==> src/rtl/uart_tx_fifo.sv <==
// UART transmitter with a FIFO_DEPTH write queue, 5..9 data bits, optional parity and 1/2 stop bits.
// Bits advance only on baud_tick_1x with tx_line/tx_busy registered; writes to a full queue are dropped and flagged by overflow.
module uart_tx_fifo #(
  parameter int DATA_W     = 8,
  parameter int FIFO_DEPTH = 4
) (
  input  logic                        clk,
  input  logic                        rst_n,
  input  logic                        en,
  input  logic                        baud_tick_1x,
  input  logic                        parity_en,
  input  logic                        parity_odd,
  input  logic                        stop2,
  input  logic                        wr_en,
  input  logic [DATA_W-1:0]           wr_data,
  output logic                        full,
  output logic [$clog2(FIFO_DEPTH):0] fifo_count,
  output logic                        overflow,
  output logic                        tx_busy,
  output logic                        tx_done,
  output logic                        tx_line
);

  localparam int PTR_W = $clog2(FIFO_DEPTH);
  localparam int CNT_W = PTR_W + 1;
  localparam int BIT_W = $clog2(DATA_W);
  localparam logic [BIT_W-1:0] LAST_BIT = BIT_W'(DATA_W - 1);
  localparam logic [CNT_W-1:0] DEPTH_C  = CNT_W'(FIFO_DEPTH);

  localparam logic [2:0] S_IDLE   = 3'd0;
  localparam logic [2:0] S_START  = 3'd1;
  localparam logic [2:0] S_DATA   = 3'd2;
  localparam logic [2:0] S_PARITY = 3'd3;
  localparam logic [2:0] S_STOP1  = 3'd4;
  localparam logic [2:0] S_STOP2  = 3'd5;

  logic [DATA_W-1:0] mem_q [FIFO_DEPTH];
  logic [PTR_W-1:0]  wr_ptr_q, wr_ptr_d;
  logic [PTR_W-1:0]  rd_ptr_q, rd_ptr_d;
  logic [CNT_W-1:0]  count_q, count_d;
  logic              overflow_q, overflow_d;

  logic [2:0]        state_q, state_d;
  logic [DATA_W-1:0] shift_q, shift_d;
  logic [BIT_W-1:0]  bit_q, bit_d;
  logic              par_en_q, par_en_d;
  logic              par_bit_q, par_bit_d;
  logic              stop2_q, stop2_d;
  logic              line_q, line_d;

  logic              fifo_empty;
  logic              frame_end;
  logic              pop;
  logic              push;
  logic [DATA_W-1:0] head;

  assign head       = mem_q[rd_ptr_q];
  assign fifo_empty = (count_q == '0);
  assign full       = (count_q == DEPTH_C);

  // The tick that ends the last stop bit may immediately start the next frame.
  assign frame_end = baud_tick_1x &&
                     (((state_q == S_STOP1) && !stop2_q) || (state_q == S_STOP2));
  assign pop  = baud_tick_1x && en && !fifo_empty && ((state_q == S_IDLE) || frame_end);
  assign push = wr_en && (!full || pop);

  always_comb begin
    wr_ptr_d   = wr_ptr_q;
    rd_ptr_d   = rd_ptr_q;
    count_d    = count_q;
    overflow_d = wr_en && !push;
    if (push) begin
      wr_ptr_d = wr_ptr_q + PTR_W'(1);
    end
    if (pop) begin
      rd_ptr_d = rd_ptr_q + PTR_W'(1);
    end
    case ({push, pop})
      2'b10:   count_d = count_q + CNT_W'(1);
      2'b01:   count_d = count_q - CNT_W'(1);
      default: count_d = count_q;
    endcase
  end

  always_ff @(posedge clk) begin
    if (push) begin
      mem_q[wr_ptr_q] <= wr_data;
    end
  end

  always_ff @(posedge clk or negedge rst_n) begin
    if (!rst_n) begin
      wr_ptr_q   <= '0;
      rd_ptr_q   <= '0;
      count_q    <= '0;
      overflow_q <= 1'b0;
    end else begin
      wr_ptr_q   <= wr_ptr_d;
      rd_ptr_q   <= rd_ptr_d;
      count_q    <= count_d;
      overflow_q <= overflow_d;
    end
  end

  always_comb begin
    state_d   = state_q;
    shift_d   = shift_q;
    bit_d     = bit_q;
    par_en_d  = par_en_q;
    par_bit_d = par_bit_q;
    stop2_d   = stop2_q;
    line_d    = line_q;
    if (baud_tick_1x) begin
      case (state_q)
        S_IDLE: begin
          line_d = 1'b1;
        end
        S_START: begin
          state_d = S_DATA;
          line_d  = shift_q[0];
          shift_d = shift_q >> 1;
          bit_d   = '0;
        end
        S_DATA: begin
          if (bit_q == LAST_BIT) begin
            if (par_en_q) begin
              state_d = S_PARITY;
              line_d  = par_bit_q;
            end else begin
              state_d = S_STOP1;
              line_d  = 1'b1;
            end
          end else begin
            bit_d   = bit_q + BIT_W'(1);
            line_d  = shift_q[0];
            shift_d = shift_q >> 1;
          end
        end
        S_PARITY: begin
          state_d = S_STOP1;
          line_d  = 1'b1;
        end
        S_STOP1: begin
          state_d = stop2_q ? S_STOP2 : S_IDLE;
          line_d  = 1'b1;
        end
        default: begin
          state_d = S_IDLE;
          line_d  = 1'b1;
        end
      endcase
    end
    // Frame configuration is captured only here so mid-frame changes wait for the next frame.
    if (pop) begin
      state_d   = S_START;
      line_d    = 1'b0;
      shift_d   = head;
      par_en_d  = parity_en;
      par_bit_d = (^head) ^ parity_odd;
      stop2_d   = stop2;
    end
  end

  always_ff @(posedge clk or negedge rst_n) begin
    if (!rst_n) begin
      state_q   <= S_IDLE;
      shift_q   <= '0;
      bit_q     <= '0;
      par_en_q  <= 1'b0;
      par_bit_q <= 1'b0;
      stop2_q   <= 1'b0;
      line_q    <= 1'b1;
    end else begin
      state_q   <= state_d;
      shift_q   <= shift_d;
      bit_q     <= bit_d;
      par_en_q  <= par_en_d;
      par_bit_q <= par_bit_d;
      stop2_q   <= stop2_d;
      line_q    <= line_d;
    end
  end

  assign fifo_count = count_q;
  assign overflow   = overflow_q;
  assign tx_busy    = (state_q != S_IDLE);
  assign tx_done    = frame_end;
  assign tx_line    = line_q;

endmodule

==> config.mk <==
export PLATFORM = asap7
export DESIGN_NAME = uart_tx_fifo
export DESIGN_NICKNAME = d
export VERILOG_FILES = /design/src/rtl/uart_tx_fifo.sv
export SDC_FILE = /design/constraint.sdc
export NUM_CORES = 1
export LEC_CHECK = 0
export BUFFER_PORTS_ARGS = -buffer_cell BUFx2_ASAP7_75t_R
export CAP_MARGIN = 10
export CORE_MARGIN = 1
export CORE_UTILIZATION = 40
export CORNER = WC
export DETAILED_ROUTE_END_ITERATION = 10
export SYNTH_ARGS = -nofsm -noshare
export SYNTH_HDL_FRONTEND = slang
export SYNTH_SLANG_ARGS = --single-unit
==> constraint.sdc <==
# times in ps, capacitances in fF
create_clock -name clk -period 480 [get_ports clk]
set_input_delay 0 -clock clk [delete_from_list [all_inputs] [get_ports clk]]
set_output_delay 0 -clock clk [all_outputs]
set_load 3 [all_outputs]
==> results of run 1 <==
[cells in the final DEF (no fill, tap or decap), types with 2 or more instances in the layout]
cell type / instances
BUFx3_ASAP7_75t_R: 5
TIEHIx1_ASAP7_75t_R: 26
OA21x2_ASAP7_75t_R: 40
AO211x2_ASAP7_75t_R: 10
OR3x1_ASAP7_75t_R: 11
NAND2x1_ASAP7_75t_R: 37
INVx1_ASAP7_75t_R: 20
XNOR2x2_ASAP7_75t_R: 7
OR2x2_ASAP7_75t_R: 2
NOR2x1_ASAP7_75t_R: 5
OA211x2_ASAP7_75t_R: 13
AOI211x1_ASAP7_75t_R: 6
OAI21x1_ASAP7_75t_R: 12
INVx3_ASAP7_75t_R: 2
DFFASRHQNx1_ASAP7_75t_R: 26
BUFx2_ASAP7_75t_R: 79
AND3x1_ASAP7_75t_R: 14
OR4x1_ASAP7_75t_R: 2
BUFx5_ASAP7_75t_R: 4
BUFx6f_ASAP7_75t_R: 4
INVx2_ASAP7_75t_R: 3
BUFx4f_ASAP7_75t_R: 2
AOI21x1_ASAP7_75t_R: 10
AO21x1_ASAP7_75t_R: 20
AO221x1_ASAP7_75t_R: 4
DFFHQNx1_ASAP7_75t_R: 32
AO22x1_ASAP7_75t_R: 2
AND2x2_ASAP7_75t_R: 19
BUFx4_ASAP7_75t_R: 10
NAND2x2_ASAP7_75t_R: 5
[kinds of logic after synthesis]
logic type	share of synthesized area [%]
buffers and inverters	6.72
DFF	41.3
xor gates and xnor gates	2.42
AOI/OAI and AO/OA	30.5
other	0.0942
and+or+nand+nor	19.0
[layer usage]
metal	up-vias	global-route usage, %	wire length [um]
M1	1313	-	-
M7	-	0	0
M2	1761	14.6	341
M3	110	11.6	375
M6	0	0	0
M4	28	1.99	48
M5	0	2.53	25
[area by class of cell]
cell class | count | area, um2 | area share (%)
Timing Repair Buffer | 90 | 7.10 | 12.5
Clock buffer | 15 | 1.60 | 2.82
Tap cell | 78 | 2.27 | 4.00
Inverter | 24 | 1.12 | 1.97
Tie cell | 26 | 1.14 | 2.00
Sequential cell | 58 | 19.2 | 33.7
Clock inverter | 1 | 0.0729 | 0.128
Multi-Input combinational cell | 223 | 24.4 | 42.9
[registers in the layout, summed over array words and instances, names as in the netlist]
register / cells
par_en_q: 1
overflow: 1
tx_line: 1
rd_ptr_q: 2
mem_q: 32
state_q: 3
bit_q: 3
stop2_q: 1
fifo_count: 3
par_bit_q: 1
wr_ptr_q: 2
shift_q: 8
[power breakdown]
group          switching [mW]  internal, mW  leakage (nW)
logic                   0.170         0.212           382
clock network          0.0392        0.0456          27.5
registers              0.0470         0.204           169
[what timing repair did]
action | CTS | global route
endpoints found under the hold margin | 67 | 6
setup buffers | 0 | 3
pin swaps | 3 | 2
endpoints found under the setup margin | 1 | 5
cloned | 1 | 0
hold buffers | 28 | 2
resized for setup | 1 | 1
[how the worst max path moves through the flow]
stage               cells after the start   endpoint        start
floorplan                               9  par_bit_q  rd_ptr_q[1]
global placement                        8  par_bit_q  rd_ptr_q[1]
detailed placement                      8  par_bit_q  rd_ptr_q[1]
CTS                                     8  par_bit_q  rd_ptr_q[1]
global route                            8  par_bit_q  rd_ptr_q[1]
finish                                  8  par_bit_q  rd_ptr_q[1]
[worst reg2reg max path, delay by kind of cell (launching register included)]
family | cells | stage delay (ps)
AOI/OAI and AO/OA | 5 | 239
DFF | 1 | 125
buffers and inverters | 1 | 46
and+or+nand+nor | 2 | 83
==> impl_summary.md, run 1 <==
Status
The run finished, with violations left. The checks that failed: negative setup slack.

Min path
In this run the worst hold path is classified as input pin to flip-flop. The number of cells on the worst hold path is 4. The hold path startpoint is wr_data[0].

For hold timing, the worst endpoint is mem_q[1][0].

Power and ir drop
In this run the power density over the cells is 12600 nW/um2. The total power of the final layout is slightly above 0.7 mW. The analysis attributes to cell leakage a power of ~580 nW. The peak ir drop on the vdd network is about 3800 uV.

Global route
The maximum number of pins on one net before global-route repair is 27. The first global-routing pass estimated between 1 and 1.5 mm of wire. Global routing finished with a remaining overflow of 0. For this run, the total global-route usage over all layers was measured as 6.23%. The number of global-route vias before repair was 3049.

Detailed routing
The number of vias per cell after detailed routing is 6.24. The via total after detailed routing is 3212. The first-pass iteration count of the detailed router is 3. The initial DRC count is 51. After detailed routing, the number of remaining DRC violations is 0. The wire length reported by the detailed router is 791 um. The post-detailed-route count of antenna-violating nets is 0.

The average wire per standard cell is 1.54 um.

Synthesis
After synthesis, flip-flops and latches occupy 41.3% of the total area. The post-synthesis cell area is 46.4 um2. For this run, the number of Yosys warnings is 1.

Synthesis inferred 58 register bits. The flip-flop cell with the highest count after synthesis is DFFHQNx1_ASAP7_75t_R. The top cell type by area accounts for 21.2% of the synthesized area. The leading area contributor after synthesis is DFFASRHQNx1_ASAP7_75t_R. The netlist uses 29 different library cells. Yosys instantiated no cell more often than NAND2x1_ASAP7_75t_R.

By area the synthesized netlist is led by DFFASRHQNx1_ASAP7_75t_R (21%), DFFHQNx1_ASAP7_75t_R (20%), OA21x2_ASAP7_75t_R (8.8%), NAND2x1_ASAP7_75t_R (7.9%), AO211x2_ASAP7_75t_R (5.0%). The commonest cells after synthesis are NAND2x1_ASAP7_75t_R (42), OA21x2_ASAP7_75t_R (40), DFFHQNx1_ASAP7_75t_R (32). The instance count of the mapped netlist is between 300 and 400. Counting flops with an async set or reset pin after synthesis yields a share of 44.8%. Averaged over all synthesized cells, the footprint is between 0.1 and 0.15 um2.

STA
After routing, the total negative slack on setup checks comes to -18.4 ps. The worst path in the final design needs a cycle of roughly 500 ps, including I/O delays and setup. Based on the critical path, the design can be clocked at up to 2.01 GHz.

Setup repair after global routing could not meet its margin everywhere. The clock arrives with 5.48 ps of skew. The max-slew headroom at the worst pin is 43.8%. The worst setup margin is -18.4 ps. Hold is met by 5.60 ps. Dividing the final minimum period by the clock period gives 104%. The number of failing hold endpoints at the final stage was 0. The max-slew violation count is 0. The count of endpoints failing setup in the final report is 1. The slew of the pin with the lowest slew margin is between 150 and 200 ps.

Layout
Excluding fillers, the count of instances in the completed layout stands at slightly above 500. The final core area utilization is about half. The fraction of final layout cells with drive strength greater than 1 is 47.4%. 0 antenna diodes ended up in the layout. From synthesis to final layout, the design area changed by 22.6%. In the final design database the tool counted 448 nets. The finished cells cover around 57 um2. The count of fill cells added during filler insertion is 599.

Placement
At the end of routability-driven placement, the weighted congestion stood at about 0.53. The setup slack at placement is -16.0 ps. The placed wire-length estimate after detailed placement is 574 um.

The placed instances occupy a cell area of 52.7 um2. Buffers placed on the I/O ports in this run total 23. In this run, placement finished with an instance count of 465.

Floorplan
The region available for standard cell placement spans 113 um2. The die height is 12.8 um. The number of top-level pins is 24.

The die footprint is 163 um2. The initial standard-cell utilization of the core is 41.0%. The die is 12.8 um wide. In this run the core area contains 39 standard-cell rows.

Setup path
The register-to-register setup slack is -18 ps. The path depth of the worst reg2reg path is 8. STA classifies the critical path endpoint as a flip-flop. In this run the critical register-to-register path is launched from rd_ptr_q[1].

The slowest stage of the critical path belongs to the cell DFFASRHQNx1_ASAP7_75t_R. In this design, the critical path's most frequently occurring cell is OA211x2_ASAP7_75t_R. The signal on the critical path passes through BUFx6f > AND2x2 > AO211x2 > OA211x2 > OA211x2 > OR3x1 > AO21x1 > OA211x2. Along the worst path, the maximum fanout reaches 6. The critical path buffer and inverter count is 1. The reg-to-reg critical path endpoint is par_bit_q. STA classifies the critical path startpoint as a flip-flop. For the worst setup path, the data required time is 564 ps. The cell type group with the largest total delay on the critical path is compound AO/OA/AOI/OAI gates. The data arrival at the endpoint of the critical path is 582 ps. The worst setup path is of the flip-flop to flip-flop kind. The stage delay of the slowest cell on the critical path is between 100 and 150 ps.

CTS
The worst-case clock buffer depth is 2. The TritonCTS clock tree is built. The number of buffers created by CTS is 9. The clock-pin transition on the worst setup and hold timing paths is about 30 ps. The clock net in this run drives a total of 58 sinks. The cell sitting at the root of the clock tree is a BUFx4_ASAP7_75t_R. CTS built an H-tree with a depth of 3.

For the worst-skew pair, the clock arrives at the later sink with an insertion delay of approximately 89 ps.

Flow run
The tool flagged a number of max-cap violations equal to 0.
Power figures use the tool's default switching activity.
==> run 2, diff against run 1 <==
--- a/config.mk
+++ b/config.mk
@@ -11,6 +11,8 @@
 export CORE_UTILIZATION = 40
 export CORNER = WC
 export DETAILED_ROUTE_END_ITERATION = 10
+export SETUP_SLACK_MARGIN = 20.0
+export SLEW_MARGIN = 15
 export SYNTH_ARGS = -nofsm -noshare
 export SYNTH_HDL_FRONTEND = slang
 export SYNTH_SLANG_ARGS = --single-unit
==> constraint.sdc (replaced) <==
# times in ps, capacitances in fF
create_clock -name clk -period 480 [get_ports clk]
set_input_delay 0 -clock clk [delete_from_list [all_inputs] [get_ports clk]]
set_output_delay 0 -clock clk [all_outputs]
set_load 0.5 [all_outputs]
==> run 2 against run 1 <==
Net effect:
- the flow still finishes with violations (negative setup slack)
- critical path type unchanged
- non-clock buffer count up 2
- wire length up 1.8%
- largest power group unchanged
- count of clock-buffer cells in the layout down 4
- clock skew up 0.62 ps
- core utilization up 0.55 points
- sequential power about the same
- cell area up 1.1%
==> impl_summary.md, run 2 (synthesis gave the netlist of run 1 again) <==
Setup path
In this run the worst setup path terminates at par_bit_q. The library cell contributing the largest single delay on the critical path is DFFASRHQNx1_ASAP7_75t_R. The worst-path maximum fanout is 6. The worst setup path is captured at a flip-flop. The worst setup path is launched from a flip-flop. The origin of the worst setup path is rd_ptr_q[1]. Traced cell by cell, the critical path runs through BUFx3 > INVx3 > BUFx6f > AO211x2 > OA211x2 > OA211x2 > OR3x1 > AO21x1 > OA211x2. By startpoint and endpoint, the worst setup path is classified as flip-flop to flip-flop. On the worst path, the slowest cell contributes a delay of 96 ps. The data arrival at the endpoint of the critical path is around 560 ps. The data required time at the worst endpoint is 559 ps.

The endpoint identified for the worst register-to-register timing path is par_bit_q. Measured in cells, the most critical reg-to-reg path has a length of 9. In this run the critical register-to-register path is launched from rd_ptr_q[1]. Counting stages on the worst path, the most repeated cell is OA211x2_ASAP7_75t_R.

The setup check on the worst reg-to-reg path leaves a slack of -3 ps.

Flow run
Max-cap violations in this run came to 0.

Detailed routing
The detail route stage leaves a number of antenna-violating nets equal to 0. For this block, the initial DRC count from the detailed router was 55. The number of vias per cell after detailed routing is 6.18. After detailed routing, the total wire length is 805 um. In the routed design, unresolved DRC markers number 0. The routed layout has 3194 vias.

Dividing the detail-routed wire length by the instance count gives approximately 1.6 um. The pre-antenna-repair detailed-routing pass consisted of 3 iterations.

Layout
More flip-flops sit in one register than any other, and that register is mem_q. After filler insertion, the fill cell instance count of the layout stands at between 500 and 600. Compared with the post-synthesis result, the final layout area differs by 24.0%. The finished layout cell area is 57.5 um2. In the layout the commonest cells are BUFx2_ASAP7_75t_R (76), OA21x2_ASAP7_75t_R (40), NAND2x1_ASAP7_75t_R (32), DFFHQNx1_ASAP7_75t_R (32). The diode insertion count for antenna repair is 0. In the final layout, the registers with the most flip-flops are mem_q (32), shift_q (8). The number of nets in the final layout is 450. The most common cell after layout, fill and taps aside is BUFx2_ASAP7_75t_R. The flip-flop count of the largest register, all copies and words added is 32. The total area of multi-input combinational cells is roughly 25 um2. The area taken by flip-flops and latches is approximately 19 um2. The fraction of final layout cells with drive strength greater than 1 is 48.5%.

Global route
The total overflow reported by the global router is 0. The overall routing resource usage is 6.30%. The maximum number of pins on one net before global-route repair is 27. The number of global-route vias before repair is 2993. The wire length of the first global-routing pass is ~1.3 mm.

STA
The portion of the clock cycle consumed by the worst path in the final layout is 101%. The worst setup margin is -3.12 ps. The upper clock frequency limit is 2.07 GHz. The slew of the pin with the lowest slew margin is between 150 and 200 ps. The number of failing hold endpoints at the final stage is 0. The max-slew violation count is 0.

Measured against its own limit, the worst slew margin works out to ~43%. Setup repair after global routing could not meet its margin everywhere. The count of endpoints failing setup in the final report is 1.

On the final layout, the worst hold slack is 3.76 ps. The final critical path time including I/O delays and setup is around 480 ps. The largest clock skew in the final design is 6.11 ps.

CTS
The longest clock path from root to sink contains 2 buffers. The H-tree generated during clock tree synthesis spans 3 levels. The root buffer cell chosen for the clock tree is BUFx4_ASAP7_75t_R. CTS saw 58 sinks. Clock latency on the worst-skew pair, taken at its later pin, is 88 ps. TritonCTS built the clock tree.

After clock tree synthesis, the clock-pin slew on the worst setup and hold paths is between 30 and 40 ps. In this run, CTS created clock tree buffers numbering 9.

Placement
The number of port buffers is 23. The placed wire-length estimate after detailed placement is 585 um. The area after detailed placement is ~53 um2. The final RePlAce weighted congestion is 0.538.

Power and ir drop
The total power of the final layout is 0.722 mW. Power spread over the standard cell area amounts to between 10000 and 15000 nW/um2. The peak ir drop on the vdd network is approximately 4200 uV. The leakage component of the power is slightly below 600 nW.

Floorplan
The initial standard-cell utilization of the core is 41.0%. The die covers between 150 and 200 um2. In this run the standard cell core region covers 113 um2. The row count is 39. The die height is 12.8 um.

The number of top-level pins is 24. The chip width is around 13 um.

Status
The final reports fail on negative setup slack. The flow ran to the end, but the final reports show violations.

Min path
In this run the most critical hold path is launched from wr_data[7]. The type of the tightest min-delay check is input pin to flip-flop.
run 2: worst min path at each step:
stage	depth (start not counted)	endpoint	slack, ps
finish	4	mem_q[0][7]	4
global route	4	mem_q[2][3]	0.08
CTS	4	mem_q[1][1]	2
detailed placement	2	overflow	40
global placement	2	overflow	39
floorplan	0	tx_line	-43
run 2: final cells by class:
type / count / share of cell area [%]
Clock buffer: 11 / 2.15
Sequential cell: 58 / 33.3
Inverter: 24 / 1.98
Timing Repair Buffer: 92 / 13.1
Multi-Input combinational cell: 223 / 42.9
Tap cell: 78 / 3.95
Clock inverter: 5 / 0.583
Tie cell: 26 / 1.98
run 2: power breakdown:
part	internal, mW	leakage, nW	switching (mW)
sequential	0.204	169	0.0476
clock	0.0391	25.6	0.0420
combinational	0.219	396	0.169
total	0.462	590	0.259
run 2: what timing repair did:
action,4_1_cts,5_1_grt
setup buffers,3,3
hold endpoints to repair,67,3
pin swaps,5,5
cloned,1,0
resized for setup,7,11
endpoints found under the setup margin,1,35
hold buffers,27,1
run 2: stage by stage:
step / cells / util [%] / TNS, ps / setup WS, ps
floorplan: 352 / - / -126 / -35.6
global placement: 466 / 46.7 / -13.3 / -13.3
detailed placement: 466 / 46.7 / -16.4 / -16.4
CTS: 513 / 50.2 / -3.24 / -3.24
global route: 517 / 50.9 / -16.5 / -16.5
finish: 517 / 50.9 / -3.12 / -3.12
run 2: metal layers:
metal	share of wire, %	vias to the layer above	routed length [um]	GRT usage, %
M6	0	0	0	0
M4	6.0	25	48	2.02
M5	3.0	0	24	2.26
M1	-	1317	-	-
M7	0	-	0	0
M3	49	103	391	12.3
M2	42	1749	341	14.4
run 2: worst max-delay path, delay by kind of cell (launching register included):
family	cells	cell delay [ps]
buffers and inverters	3	84
flip-flops	1	96
AND/OR/NAND/NOR	1	53
AO/OA/AOI/OAI	5	241
==> run 3, diff against run 2 <==
--- a/config.mk
+++ b/config.mk
@@ -7,6 +7,7 @@
 export LEC_CHECK = 0
 export BUFFER_PORTS_ARGS = -buffer_cell BUFx2_ASAP7_75t_R
 export CAP_MARGIN = 10
+export CORE_ASPECT_RATIO = 1.4
 export CORE_MARGIN = 1
 export CORE_UTILIZATION = 40
 export CORNER = WC
==> run 3 against run 2 <==
Net effect:
- the run still ends with negative setup slack unresolved
- combinational power shrank 2%
- first-iteration DRC count shrank 22%
- worst hold slack gained 0.58 ps
- maximum frequency shrank 1.6%
- count of clock-buffer cells in the layout grew 4
- wire length shrank 4.1%
- critical endpoint unchanged
==> impl_summary.md, run 3 (synthesis gave the netlist of run 1 again) <==
Status
The flow ran to the end, but the final reports show violations. The checks that failed: negative setup slack.

Power and ir drop
The internal power of the cells is 0.460 mW. The power density normalized to cell area is between 10000 and 15000 nW/um2. The clock power share is 11.5%. Net switching is 35.2% of the power. The power dissipated by switching net loads is about 0.25 mW. In this run, flip-flops and latches consume 35.0% of the power. The share of total power dissipated in combinational logic is 53.5%. The leakage component of the power is about 600 nW. The peak ir drop on the vdd network is roughly 2900 uV. The design draws 0.711 mW.

Flow run
The max-capacitance violation count is 0.

Setup path
For this run, the slowest stage of the critical path takes 96 ps. For this design, the slowest cell found on the critical path is DFFASRHQNx1_ASAP7_75t_R. The worst-path maximum fanout is 6. The critical path capture point type is a flip-flop. By instance count, the cell type seen most on the critical path is OA211x2_ASAP7_75t_R.

The origin of the worst setup path is rd_ptr_q[1]. Traced cell by cell, the critical path runs through BUFx6f > BUFx6f > AND2x4 > AO211x2 > OA211x2 > OA211x2 > OR3x1 > AO21x1 > OA211x2. The cell type group with the largest total delay on the critical path is compound AO/OA/AOI/OAI gates.

Data on the critical path arrives at its endpoint at ~570 ps. The number of buffers and inverters on the critical path is 2. The startpoint identified for the worst register-to-register timing path is rd_ptr_q[1]. The nature of the critical path startpoint is a flip-flop.

The critical path in this run is classified as flip-flop to flip-flop. STA puts the critical path data required time at between 500 and 600 ps.

Floorplan
After floorplanning, the core was sized to cover 113 um2. The die is ~11 um wide. In this run the count of I/O pins placed on the die edge is 24. The initial standard-cell utilization of the core is approximately two fifths. The floorplan step defined a die boundary enclosing 164 um2. The row count is 46. The die height is between 10 and 15 um.

STA
On the final layout, the worst hold slack is 4.34 ps. The final critical path time including I/O delays and setup is 491 ps. The largest clock skew in the final design is 6.70 ps. Static timing analysis puts the maximum clock frequency at 2.04 GHz. Setup repair after global routing could not meet its margin everywhere. The number of failing hold endpoints at the final stage is 0. The slew of the pin with the lowest slew margin is 180 ps. Dividing the final minimum period by the clock period gives 102%. The max-slew violation count is 0. Setup violations remaining at the end of the flow were counted as 1. The max-slew headroom at the worst pin is 43.9%. Across all setup checks in the final design, the least slack found is -10.9 ps.

Min path
The tightest min-delay check is of the input pin to async pin type.

Global route
Summed over all layers, the global routing overflow is 0. The first global-routing pass estimated between 1 and 1.5 mm of wire. For this run, the total global-route usage over all layers was measured as 6.46%. The number of global-route vias before repair is 3140. The maximum number of pins on one net before global-route repair is 27.

Layout
The largest registers in the layout are mem_q (32), shift_q (8). In the final layout, the share of cells above drive strength 1 is 47.4%. The library cells used most frequently in the layout, excluding fill and tap cells, are BUFx2_ASAP7_75t_R (77), OA21x2_ASAP7_75t_R (40), NAND2x1_ASAP7_75t_R (37), DFFHQNx1_ASAP7_75t_R (32). The most common cell after layout, fill and taps aside is BUFx2_ASAP7_75t_R. The flip-flop count of the largest register, all copies and words added is 32. The diode insertion count for antenna repair is 0. mem_q holds more flip-flops than any other register. Counting the fill cells in the layout gives about 600.

The finished layout cell area is 57.7 um2. The area growth from synthesis to layout is 24.2%. The net count of the finished layout is 448.

CTS
The number of buffers created by CTS is 9. The clock insertion delay at the later pin of the skew report is 89 ps. The clock sink total is 58. The TritonCTS clock tree is built.

The level count of the clock H-tree is 3. The worst-case clock buffer depth is 2. After clock tree synthesis, the clock-pin slew on the worst setup and hold paths is ~31 ps.

The clock tree root driver cell is BUFx4_ASAP7_75t_R.

Placement
Detailed placement ended at an HPWL of 578 um. The final RePlAce weighted congestion is ~0.53. During placement, the flow inserted port buffers numbering 23. The placed instances occupy a cell area of 52.6 um2.

Detailed routing
After the first detailed-routing iteration, the DRC count stood at 43. The average wire per standard cell is 1.46 um. The post-detailed-route count of antenna-violating nets is 0. The number of vias per cell after detailed routing is ~6. Summed over all layers, the routed wires come to between 700 and 800 um. The first detailed-routing pass ran for 4 iterations. The total DRC errors in the routed layout is 0. Detailed routing inserted a total of 3133 vias.
-- run 3: changes by cell type in the layout (fill, tap and decap cells not counted), moves of 3 or more --
cell | previous run | this run
AND2x2_ASAP7_75t_R | 19 | 16
BUFx4f_ASAP7_75t_R | 1 | 4
NAND2x1_ASAP7_75t_R | 32 | 37
INVx3_ASAP7_75t_R | 6 | 3
AND2x4_ASAP7_75t_R | 1 | 4
NAND2x2_ASAP7_75t_R | 10 | 5
-- run 3: area by class of cell --
| cell class | instances | area (um2) | area share (%) |
|---|---|---|---|
| well taps | 92 | 2.68 | 4.65 |
| flip-flops and latches | 58 | 19.2 | 33.3 |
| clock inverters | 1 | 0.0729 | 0.126 |
| repair buffers | 90 | 7.29 | 12.6 |
| clock buffers | 15 | 1.56 | 2.71 |
| inverters | 24 | 1.14 | 1.97 |
| multi-input cells | 223 | 24.6 | 42.7 |
| tie cells | 26 | 1.14 | 1.97 |
-- run 3: final timing paths --
path	slack, ps	end	cells after the start
max	-11	par_bit_q	9
min	4	stop2_q	4
max reg2reg	-11	par_bit_q	9
min reg2reg	91	bit_q[2]	1
max in group asynchronous	383	tx_line	4
min in group clk	5	tx_line	3
-- run 3: per-layer routing --
| metal | wire length [um] | GRT usage [%] |
|---|---|---|
| M7 | 0 | 0 |
| M6 | 0 | 0 |
| M5 | 21 | 2.28 |
| M4 | 38 | 2.30 |
| M3 | 414 | 14.0 |
| M2 | 299 | 12.7 |
-- run 3: worst min-delay path: cells and delay by family --
family,cells,cell delay [ps]
buf+inv,4,147
-- run 3: timing repair --
action	CTS	global route
setup buffers	5	3
gates resized for setup	15	7
pin swaps	6	2
hold buffers	26	3
gates cloned	0	0
setup endpoints to repair	28	34
endpoints found under the hold margin	63	5
-- run 3: power groups by stage --
stage          clock network, mW  logic, mW  registers [mW]
5_1_grt                   0.0870      0.404           0.253
3_5_place_dp                   0      0.355           0.254
6_report                  0.0818      0.381           0.249
2_1_floorplan                  0      0.320           0.252
4_1_cts                   0.0831      0.378           0.250
3_3_place_gp                   0      0.352           0.254
-- run 3: metrics by stage --
stage | instances | util [%] | setup TNS [ps] | worst slack [ps]
floorplan | 352 | - | -126 | -35.6
global placement | 476 | 46.6 | -22.9 | -22.9
detailed placement | 476 | 46.6 | -26.0 | -26.0
CTS | 523 | 50.7 | -6.11 | -6.11
global route | 529 | 51.2 | -25.5 | -25.5
finish | 529 | 51.2 | -10.9 | -10.9
